### src/rtl/range_repack_stage_if.sv
// Handshake bundle for range_repack_stage: descending-range input bus, ascending-range output bus
// and the accepted-word counter.
interface range_repack_stage_if #(
  parameter int          MSB   = 2,
  parameter int          LSB   = -2,
  parameter int unsigned CNT_W = 8
);
  logic             in_valid;
  logic             in_ready;
  logic [MSB:LSB]   in_data;
  logic             in_swap;
  logic             out_valid;
  logic             out_ready;
  logic [LSB:MSB]   out_data;
  logic [CNT_W-1:0] xfer_cnt;

  // Producer/consumer side that drives the stage.
  modport master (
    output in_valid, in_data, in_swap, out_ready,
    input  in_ready, out_valid, out_data, xfer_cnt
  );

  // The stage itself.
  modport slave (
    input  in_valid, in_data, in_swap, out_ready,
    output in_ready, out_valid, out_data, xfer_cnt
  );
endinterface

### src/rtl/range_repack_stage.sv
// Two-entry elastic stage that repacks descending [MSB:LSB] words onto an ascending [LSB:MSB]
// bus, with an optional per-word swap of the high [MSB:SPLIT] and low [SPLIT-1:LSB] slices.
module range_repack_stage #(
  parameter int          MSB   = 2,
  parameter int          LSB   = -2,
  parameter int          SPLIT = 0,
  parameter int unsigned CNT_W = 8
) (
  input  logic                  clk,
  input  logic                  rst,
  range_repack_stage_if.slave   bus
);
  // W must be >= 2 and LSB < SPLIT <= MSB so both slices are non-empty.
  localparam int W = MSB - LSB + 1;

  typedef enum logic [1:0] {StEmpty, StOne, StFull} occ_e;

  occ_e             occ_q, occ_d;
  logic [W-1:0]     head_q, head_d;
  logic [W-1:0]     skid_q, skid_d;
  logic [CNT_W-1:0] cnt_q, cnt_d;
  logic [W-1:0]     w;
  logic             accept;
  logic             pop;

  always_comb begin
    if (bus.in_swap) begin
      w = {bus.in_data[SPLIT-1:LSB], bus.in_data[MSB:SPLIT]};
    end else begin
      w = bus.in_data;
    end
  end

  assign bus.in_ready  = (occ_q != StFull) && !rst;
  assign bus.out_valid = (occ_q != StEmpty);
  // Positional copy: head_q[W-1] (leftmost bit of w) lands on out_data[LSB].
  assign bus.out_data  = head_q;
  assign bus.xfer_cnt  = cnt_q;

  assign accept = bus.in_valid && bus.in_ready;
  assign pop    = bus.out_valid && bus.out_ready;

  always_comb begin
    occ_d  = occ_q;
    head_d = head_q;
    skid_d = skid_q;
    cnt_d  = cnt_q + {{(CNT_W-1){1'b0}}, accept};
    unique case (occ_q)
      StEmpty: begin
        if (accept) begin
          head_d = w;
          occ_d  = StOne;
        end
      end
      StOne: begin
        if (accept && pop) begin
          head_d = w;
        end else if (accept) begin
          skid_d = w;
          occ_d  = StFull;
        end else if (pop) begin
          occ_d  = StEmpty;
        end
      end
      StFull: begin
        if (pop) begin
          head_d = skid_q;
          occ_d  = StOne;
        end
      end
      default: occ_d = StEmpty;
    endcase
  end

  always_ff @(posedge clk or posedge rst) begin
    if (rst) begin
      occ_q  <= StEmpty;
      head_q <= '0;
      skid_q <= '0;
      cnt_q  <= '0;
    end else begin
      occ_q  <= occ_d;
      head_q <= head_d;
      skid_q <= skid_d;
      cnt_q  <= cnt_d;
    end
  end
endmodule
### src/flat_wrapper.sv
// flat-port wrapper written by rule: the top's interface ports become plain ports
module range_repack_stage_flat 
#(
  parameter int          MSB   = 2,
  parameter int          LSB   = -2,
  parameter int          SPLIT = 0,
  parameter int unsigned CNT_W = 8
)
  (clk, rst, bus_in_valid, bus_in_data, bus_in_swap, bus_out_ready, bus_in_ready, bus_out_valid, bus_out_data, bus_xfer_cnt);
  range_repack_stage_if #(.MSB(MSB), .LSB(LSB), .CNT_W(CNT_W)) bus_i ();
  input  logic clk;
  input  logic rst;
  input wire logic [$bits(bus_i.in_valid)-1:0] bus_in_valid;
  input wire logic [$bits(bus_i.in_data)-1:0] bus_in_data;
  input wire logic [$bits(bus_i.in_swap)-1:0] bus_in_swap;
  input wire logic [$bits(bus_i.out_ready)-1:0] bus_out_ready;
  output wire logic [$bits(bus_i.in_ready)-1:0] bus_in_ready;
  output wire logic [$bits(bus_i.out_valid)-1:0] bus_out_valid;
  output wire logic [$bits(bus_i.out_data)-1:0] bus_out_data;
  output wire logic [$bits(bus_i.xfer_cnt)-1:0] bus_xfer_cnt;
  assign bus_i.in_valid = bus_in_valid;
  assign bus_i.in_data = bus_in_data;
  assign bus_i.in_swap = bus_in_swap;
  assign bus_i.out_ready = bus_out_ready;
  assign bus_in_ready = bus_i.in_ready;
  assign bus_out_valid = bus_i.out_valid;
  assign bus_out_data = bus_i.out_data;
  assign bus_xfer_cnt = bus_i.xfer_cnt;
  range_repack_stage #(.MSB(MSB), .LSB(LSB), .SPLIT(SPLIT), .CNT_W(CNT_W)) u_core (.clk(clk), .rst(rst), .bus(bus_i));
endmodule
### config.mk
export PLATFORM = asap7
export DESIGN_NAME = range_repack_stage_flat
export DESIGN_NICKNAME = d
export VERILOG_FILES = /design/src/rtl/range_repack_stage_if.sv /design/src/rtl/range_repack_stage.sv /design/src/flat_wrapper.sv
export SDC_FILE = /design/constraint.sdc
export NUM_CORES = 1
export LEC_CHECK = 0
export ABC_AREA = 0
export BUFFER_PORTS_ARGS = -buffer_cell BUFx2_ASAP7_75t_R
export CAP_MARGIN = 20
export CELL_PAD_IN_SITES_DETAIL_PLACEMENT = 2
export CELL_PAD_IN_SITES_GLOBAL_PLACEMENT = 2
export CORE_MARGIN = 2
export CORE_UTILIZATION = 36
export CORNER = TC
export CTS_CLUSTER_DIAMETER = 8
export DETAILED_ROUTE_END_ITERATION = 8
export PLACE_DENSITY_LB_ADDON = 0.05
export RECOVER_POWER = 25
export REMOVE_ABC_BUFFERS = 1
export SLEW_MARGIN = 25
export SYNTH_ARGS = -nofsm -noshare
export SYNTH_HDL_FRONTEND = slang
export SYNTH_SLANG_ARGS = --single-unit
### constraint.sdc
# times in ps, capacitances in fF
create_clock -name clk -period 320 [get_ports clk]
set_input_delay 16 -clock clk [delete_from_list [all_inputs] [get_ports clk]]
set_output_delay 16 -clock clk [all_outputs]
set_load 3 [all_outputs]
==> results.tsv, run 1 <==
metric	value	unit
crit path time final	273.4	ps
Synth top area share	0.4736	
Root Driver	BUFx2	
DRC viols	0	
commonest register cell after synthesis	DFFASRHQNx1	
worst endpoint required time	350	ps
final std cells w/o fill	210	
pin count of the biggest net entering global routing	25	
# H-tree levels	1	
layout overhead on the synthesized area	26.96	%
Longest Clk Path Bufs	2	
Die W	10.67	um
RSZ-0062 raised after global routing	no	
leading area contributor after synthesis	DFFASRHQNx1	
Seq/Total Area, Yosys	0.4736	
GRT Total Usage	0.03956	
FF+latch count, synth	20	
antenna cells	0	
most common cell in the netlist	DFFASRHQNx1	
FMAX	3658	MHz
Max IR drop VDD	1.998	mV
Hold Crit Class	input pin to register	
drt via density	5.329	
die area	113.8	um^2
Crit Path Class	register to register	
1st-pass router iterations	2	
Power Dens Cells	14200	nW/um^2
grt ovf	0	
Worst-Margin Slew	105.2	ps
Worst Path Arrival	303	ps
Clock Latency Late Sink	47	ps
Avg Inst Size Synth	0.1392	um^2
Ys Warns	1	
setup tns final	0	ps
Largest stage delay, worst path	83	ps
largest fanout on the critical path	5	
Hold Buf Count CTS	4	
Clock Skew	3.150	ps
core outline area	42.69	um^2
Crit-path slowest cell	DFFASRHQNx1	
gp weighted congestion	0.4994	
pins over their slew limit	0	
M4 WL	27	um
DP HPWL	270.5	um
CTS Buf Count	3	
first-pass GRT wire length	591	um
ANT nets after route	0	
Cells after DPL	202	
vias in the first global route	1203	
I/O Buffers	24	
post-route clock period utilization	0.8542	
Gate Count Post-Synth	115	
Setup Viol. Count Final	0	
I/O pins	25	
vias	1119	
post-CTS sizing	0	
drt first-iter violations	17	
most frequent cells after synthesis	DFFASRHQNx1, INVx1, AO21x1	
Worst slew margin	0.6713	
status	finished clean	
WL final	354	um
Hold Vio Cnt, Final	0	
Setup Fix Bufs, Post-CTS	0	
Die Y	10.67	um
CTS clock-pin slew for the worst setup and hold paths	35	ps
share of layout cells above drive strength 1	0.3642	
CTS Sinks	20	
TritonCTS clock tree	done	
critical path endpoint category	register	
Wirelength per Cell	1.686	um
WL M2	144	um
WHS	7.605	ps
critical path cell sequence	INVx3 > AO21x1 > OR4x1 > OR5x1 > XNOR2x1	
largest cells by area after synthesis	DFFASRHQNx1, AO21x1, NAND2x1	
Mapped Area	16.01	um^2
Post-synth ARST share	1.000	
FP Rows	24	
Synth cell types	21	
MaxCap Viol Count	0	
leakage power	12.65	nW
Initial Util	0.3750	
M3 routed wirelength	171	um
Layout Nets	173	
CP startpoint kind	register	
-- layout make-up --
type	count	area [um^2]
Fill cell	287	22.37
Sequential cell	20	7.582
Multi-Input combinational cell	72	7.144
Timing Repair Buffer	29	2.129
Tap cell	48	1.400
Tie cell	20	0.8748
Inverter	17	0.8019
Clock buffer	4	0.3937
-- state kept, by name, summed over array words and instances, names as in the netlist --
signal / count
u_core.bus.xfer_cnt: 8
u_core.occ_q: 2
u_core.bus.out_data[-2]: 1
u_core.skid_q: 5
u_core.bus.out_data: 3
u_core.bus.out_data[-1]: 1
-- stage by stage --
stage	area [um^2]	utilization	total power, mW	setup WS (ps)
global placement	19.64	0.4600	0.2451	56.00
global route	20.32	0.4761	0.3011	38.49
detailed placement	19.64	0.4600	0.2485	49.90
finish	20.32	0.4761	0.2886	46.65
floorplan	16.40	-	0.2125	58.45
CTS	20.32	0.4761	0.2922	46.89
-- power breakdown --
part	leakage (nW)	switching (mW)	total, mW	internal, mW
logic	8.68	0.0601	0.118	0.0584
clock network	0.443	0.0233	0.0435	0.0202
registers	3.53	0.0231	0.127	0.104
total	12.6	0.106	0.289	0.182
-- cells in the final DEF (no fill, tap or decap), types with 3 or more instances in the layout --
cell	netlist	final
AND2x2	8	8
AND3x1	3	3
AO21x1	14	14
BUFx2	4	31
DFFASRHQNx1	20	20
INVx1	15	15
NAND2x1	12	12
NOR2x1	7	7
OA21x2	10	10
OAI21x1	3	3
OR4x1	3	3
TIEHIx1	1	20
XNOR2x2	4	4
-- worst max-delay path: cells and delay by family, from the launching register on --
| kind | cells | cell delay (ps) |
|---|---|---|
| DFF | 1 | 83 |
| xor gates and xnor gates | 1 | 15 |
| AOI/OAI and AO/OA | 1 | 29 |
| and+or+nand+nor | 2 | 111 |
| buffers and inverters | 1 | 17 |
-- path summary, 6_finish.rpt --
check | slack (ps) | cells after the start | from | end
max | 47 | 5 | u_core.occ_q[1] | u_core.bus.xfer_cnt[7]
min | 8 | 3 | bus_in_data[2] | u_core.skid_q[2]
max reg2reg | 47 | 5 | u_core.occ_q[1] | u_core.bus.xfer_cnt[7]
min reg2reg | 65 | 2 | u_core.bus.xfer_cnt[7] | u_core.bus.xfer_cnt[7]
max in group asynchronous | 278 | 4 | rst | u_core.occ_q[0]
min in group asynchronous | 15 | 4 | rst | u_core.bus.out_data[-1]
-- cells by family after synthesis --
kind of cell / count (synthesis) / share of synthesized area
and+or+nand+nor: 37 / 0.2067
xor gates and xnor gates: 6 / 0.06193
AOI/OAI and AO/OA: 29 / 0.1776
buffers and inverters: 22 / 0.07741
DFF: 20 / 0.4736
other: 1 / 0.002732
-- per-layer routing --
layer	track usage	part of all wire
M7	0	0
M6	0	0
M5	0.01143	0.031
M4	0.01862	0.076
M3	0.07977	0.48
M2	0.08248	0.41
Note: power is estimated with default switching activity, not from simulation.
==> inputs of run 2 (changes only) <==
CELL_PAD_IN_SITES_DETAIL_PLACEMENT = 0   (was 2)
CORE_UTILIZATION = 37   (was 36)
CTS_BUF_LIST = BUFx4_ASAP7_75t_R   (was unset)
==> results.tsv, run 2 (same netlist as run 1, synthesis figures left out) <==
metric	value	unit	change
grt ovf	0		unchanged
pins over their slew limit	0		unchanged
TritonCTS clock tree	done		
ANT nets after route	0		unchanged
DRC viols	0		unchanged
1st-pass router iterations	2		unchanged
CTS Sinks	20		unchanged
critical path cell sequence	INVx3 > AO21x1 > OR4x1 > OR5x1 > XNOR2x1		
largest fanout on the critical path	5		unchanged
Power Internal	0.1806	mW	-0.82%
drt first-iter violations	29		+12
FMAX	3757	MHz	+2.7%
Longest Clk Path Bufs	2		unchanged
gp weighted congestion	0.4941		-1.1%
sequential power share	0.443		+0.004
Psw	0.1048	mW	-1.6%
GRT Total Usage	0.03325		-0.006310
# H-tree levels	1		unchanged
Largest register FFs	8		unchanged
I/O Buffers	24		unchanged
critical path endpoint category	register		
vias	1100		-1.7%
Die W	10.58	um	-0.85%
WL M2	116	um	-19%
commonest non-fill, non-tap cell in the layout	BUFx2		
pin count of the biggest net entering global routing	25		unchanged
post-route clock period utilization	0.8318		-0.02246
core outline area	40.24	um^2	-5.7%
Die Y	10.58	um	-0.85%
Worst slew margin	0.6882		+0.01695
M4 WL	24	um	-11%
Crit Path Class	register to register		
Worst Path Arrival	302	ps	about the same
CTS Buf Count	3		unchanged
Crit-path slowest cell	DFFASRHQNx1		
worst endpoint required time	356	ps	+6 ps
WHS	4.912	ps	-2.693 ps
first-pass GRT wire length	479	um	-19%
leakage power	12.64	nW	about the same
DP HPWL	227.7	um	-16%
RSZ-0062 raised after global routing	no		
Final WS setup	53.84	ps	+7.187 ps
switch share	0.3670		-0.001836
vias in the first global route	1054		-12%
Hold Buf Count CTS	4		unchanged
M3 routed wirelength	135	um	-21%
I/O pins	25		unchanged
commonest cells after routing, fill and taps aside	BUFx2, DFFASRHQNx1, TIEHIx1, INVx1, AO21x1		
final std cells w/o fill	208		-0.95%
combinational power share	0.407		-0.003
WL final	290	um	-18%
Setup Fix Bufs, Post-CTS	0		unchanged
Clock Skew	1.528	ps	-1.622 ps
antenna cells	0		unchanged
Worst-Margin Slew	99.77	ps	-5.423 ps
Root Driver	BUFx4		
total power draw	0.2854	mW	-1.1%
post-CTS sizing	0		unchanged
Hold Crit Class	input pin to register		
layout overhead on the synthesized area	26.50	%	
crit path time final	266.2	ps	-7.187 ps
FP Rows	23		-4.2%
Initial Util	0.3978		+0.02282
CTS clock-pin slew for the worst setup and hold paths	24	ps	-10 ps
Layout Nets	173		unchanged
status	finished clean		
clock share of power	0.149		-0.002
Wirelength per Cell	1.394	um	-17%
setup tns final	0	ps	unchanged
Power Dens Cells	14090	nW/um^2	-0.75%
Setup Viol. Count Final	0		unchanged
Clock Latency Late Sink	52	ps	+5 ps
MaxCap Viol Count	0		unchanged
CP startpoint kind	register		
Max IR drop VDD	3.199	mV	+60%
share of layout cells above drive strength 1	0.3642		unchanged
post-place setup slack	52.38	ps	+2.475 ps
drt via density	5.288		-0.75%
Cells after DPL	200		-0.99%
Hold Vio Cnt, Final	0		unchanged
Largest stage delay, worst path	81	ps	-3 ps
die area	111.9	um^2	-1.7%
## run 2: cell count changes in the layout (fill, tap and decap cells not counted), sizes merged
cell,previous run,this run
BUF,33,32
INV,17,18
## run 2: worst max-delay path, delay by kind of cell (launching register included)
family	cells	cell delay, ps
simple gates	2	109
flops	1	81
compound gates	1	29
buf+inv	1	17
xor+xnor	1	14
## run 2: power groups by stage
stage | sequential [mW] | clock (mW) | combinational (mW)
2_1_floorplan | 0.127 | 0 | 0.0855
4_1_cts | 0.126 | 0.0437 | 0.119
6_report | 0.127 | 0.0426 | 0.116
3_5_place_dp | 0.129 | 0 | 0.117
5_1_grt | 0.128 | 0.0461 | 0.123
3_3_place_gp | 0.128 | 0 | 0.117
## run 2: final timing paths
kind                       cells past startpoint  slack (ps)              startpoint                      to
max                                            5          54         u_core.occ_q[1]  u_core.bus.xfer_cnt[7]
min                                            3           5          bus_in_data[4]        u_core.skid_q[4]
max in group asynchronous                      4         286                     rst  u_core.bus.xfer_cnt[6]
min in group asynchronous                      4          10                     rst  u_core.bus.out_data[2]
min reg2reg                                    2          65  u_core.bus.xfer_cnt[7]  u_core.bus.xfer_cnt[7]
max reg2reg                                    5          54         u_core.occ_q[1]  u_core.bus.xfer_cnt[7]
## run 2: area by class of cell
cell class | instances | area [um^2]
Tie cell | 20 | 0.8748
Fill cell | 219 | 19.99
Multi-Input combinational cell | 72 | 7.144
Clock inverter | 1 | 0.07290
Clock buffer | 3 | 0.3062
Tap cell | 46 | 1.341
Timing Repair Buffer | 29 | 2.129
Sequential cell | 20 | 7.582
Inverter | 17 | 0.8019
## run 2: per-stage QoR
stage          utilization  area (um^2)
2_1_floorplan            -        16.40
3_3_place_gp        0.4866        19.58
3_5_place_dp        0.4866        19.58
4_1_cts             0.5033        20.25
5_1_grt             0.5033        20.25
6_report            0.5033        20.25
## run 2: layer usage
layer,part of all wire,global-route usage
M2,0.40,0.06997
M3,0.47,0.06162
M4,0.083,0.01775
M5,0.045,0.01341
M6,0,0
M7,0,0
==> inputs of run 3 (changes only) <==
ABC_AREA = 1   (was 0)
CORE_UTILIZATION = 34   (was 37)
clock period = 240 ps   (was 320 ps; I/O delays follow)
==> results.tsv, run 3 <==
metric	value	unit	change
ANT nets after route	0		unchanged
CP startpoint kind	register		
Hold Vio Cnt, Final	0		unchanged
R2R Path Start	u_core.occ_q[0]		
pins over their slew limit	0		unchanged
commonest register cell after synthesis	DFFASRHQNx1		
Avg Inst Size Synth	0.1406	um^2	+1.0%
# H-tree levels	1		unchanged
Setup Fix Bufs, Post-CTS	0		unchanged
worst endpoint required time	228	ps	-128 ps
Power Dens Cells	22390	nW/um^2	+59%
I/O pins	25		unchanged
CP delay by family, top	flip-flops		
most frequent cells after synthesis	INVx1, DFFASRHQNx1, NOR2x1		
Worst-Margin Slew	84.99	ps	-14.78 ps
Max IR drop VDD	3.264	mV	+2.0%
GRT Total Usage	0.03305		-0.0001979
CTS Sinks	20		unchanged
Clock Latency Late Sink	53	ps	about the same
status	finished clean		
MaxCap Viol Count	0		unchanged
most common cell in the netlist	INVx1		
grt ovf	0		unchanged
I/O Buffers	24		unchanged
Root Driver	BUFx4		
Die W	11.30	um	+6.9%
Synth top area share	0.4180		-0.05558
min-delay src	bus_in_valid		
Clock Skew	2.812	ps	+1.283 ps
Crit Path Class	register to primary output		
core outline area	50.80	um^2	+26%
RSZ-0062 raised after global routing	yes		
reg2reg end	u_core.occ_q[1]		
WL final	328	um	+13%
final std cells w/o fill	236		+13%
hold worst-path end	u_core.occ_q[0]		
drt via density	5.136		-2.9%
CP startpoint	u_core.occ_q[0]		
Gate Count Post-Synth	129		+12%
DP HPWL	276.2	um	+21%
critical path cell sequence	AOI21x1 > BUFx3 > BUFx2		
share of layout cells above drive strength 1	0.3750		+0.01080
Crit-path slowest cell	DFFASRHQNx1		
critical path endpoint category	primary output		
Cells after DPL	229		+14%
commonest non-fill, non-tap cell in the layout	BUFx2		
Seq/Total Area, Yosys	0.4180		-0.05558
setup tns final	0	ps	unchanged
vias	1212		+10%
Reg2Reg Setup Slack	8	ps	-46 ps
pin count of the biggest net entering global routing	21		-16%
Worst slew margin	0.7344		+0.04619
FP Rows	26		+13%
first-pass GRT wire length	537	um	+12%
Worst Path Arrival	221	ps	-81 ps
Hold Crit Class	input pin to register		
Die Y	11.30	um	+6.9%
drt first-iter violations	10		-66%
leading area contributor after synthesis	DFFASRHQNx1		
largest fanout on the critical path	5		unchanged
commonest cells after routing, fill and taps aside	BUFx2, INVx1, DFFASRHQNx1, TIEHIx1, NOR2x1		
Wirelength per Cell	1.390	um	-0.32%
Hold Path Depth	3		unchanged
gp weighted congestion	0.5457		+10%
antenna cells	0		unchanged
die area	127.8	um^2	+14%
1st-pass router iterations	2		unchanged
CTS clock-pin slew for the worst setup and hold paths	24	ps	about the same
TritonCTS clock tree	done		
Initial Util	0.3571		-0.04076
Setup Viol. Count Final	0		unchanged
Post-synth ARST share	1.000		unchanged
Buf/Inv on CP	2		+1
Longest Clk Path Bufs	2		unchanged
cells on worst reg2reg path	5		unchanged
CTS Buf Count	3		unchanged
post-route clock period utilization	0.9728		
Synth cell types	23		+9.5%
Largest register FFs	8		unchanged
layout overhead on the synthesized area	29.26	%	
largest cells by area after synthesis	DFFASRHQNx1, OAI21x1, NOR2x1		
Ys Warns	1		unchanged
crit path time final	233.5	ps	
Layout Nets	195		+13%
FMAX	4283	MHz	
FF+latch count, synth	20		unchanged
vias in the first global route	1167		+11%
leakage power	15.38	nW	+22%
DRC viols	0		unchanged
Mapped Area	18.14	um^2	+13%
Largest stage delay, worst path	84	ps	+3 ps
## run 3: cell types whose count changed after synthesis, sizes merged, moves of 5 or more
cell	before	now
AO21	14	4
AND2	8	0
AOI21	0	8
INV	17	25
NOR2	7	15
OAI21	3	11
OA21	10	3
XNOR2	6	0
XOR2	0	6
NAND2	12	17
## run 3: stage by stage
step / utilization / worst slack, ps / power [mW] / hold slack (ps) / instance area (um^2)
2_1_floorplan: - / -32.55 / 0.3966 / 8.369 / 18.46
3_3_place_gp: 0.4460 / 7.011 / 0.4669 / 36.30 / 22.66
3_5_place_dp: 0.4460 / 3.383 / 0.4690 / 36.33 / 22.66
5_1_grt: 0.4615 / -0.6730 / 0.5496 / 5.651 / 23.44
6_report: 0.4615 / 6.528 / 0.5249 / 5.675 / 23.44
4_1_cts: 0.4578 / 3.590 / 0.5273 / 1.184 / 23.26
## run 3: report_power, final
part | leakage, nW | internal [mW] | switching (mW)
clock network | 0.435 | 0.0245 | 0.0332
registers | 3.38 | 0.157 | 0.0292
logic | 11.6 | 0.112 | 0.169
total | 15.4 | 0.294 | 0.231
## run 3: metal layers
layer / up-vias / global-route usage / wire length, um
M5: 0 / 0.01715 / 23
M1: 491 / - / -
M7: - / 0 / 0
M2: 658 / 0.06926 / 132
M4: 22 / 0.01090 / 14
M6: 0 / 0 / 0
M3: 41 / 0.06424 / 156
## run 3: how the worst max path moves through the flow
stage	to	slack [ps]	cells after the start
2_1_floorplan	u_core.occ_q[1]	-33	5
3_3_place_gp	u_core.occ_q[1]	7	5
3_5_place_dp	u_core.occ_q[1]	3	5
4_1_cts	u_core.bus.xfer_cnt[5]	4	6
5_1_grt	bus_in_ready	-0.7	3
6_report	bus_in_ready	7	3
## run 3: layout make-up
cell class	instances	area [um^2]
tie cells	20	0.8748
multi-input cells	78	9.054
well taps	52	1.516
flip-flops and latches	20	7.582
clock inverters	1	0.07290
clock buffers	3	0.3062
fillers	295	27.35
repair buffers	37	2.887
inverters	25	1.152
## run 3: cells by family after synthesis
| logic type | after synthesis | share of synthesized area |
|---|---|---|
| DFF | 20 | 0.4180 |
| and+or+nand+nor | 44 | 0.2596 |
| buffers and inverters | 30 | 0.09084 |
| other | 1 | 0.002412 |
| xor gates and xnor gates | 6 | 0.05305 |
| AOI/OAI and AO/OA | 28 | 0.1760 |
## run 3: worst register-to-register path: stages, from the launching register on
cell	delay, ps
DFFASRHQNx1	84
AOI21x1	30
NAND2x2	26
OR3x1	38
BUFx6f	26
OAI21x1	10
## run 3: timing repair
item                                   CTS  global route
hold buffers                             3             0
endpoints found under the hold margin   26             0
resized for setup                        0             3
setup endpoints to repair                0             9
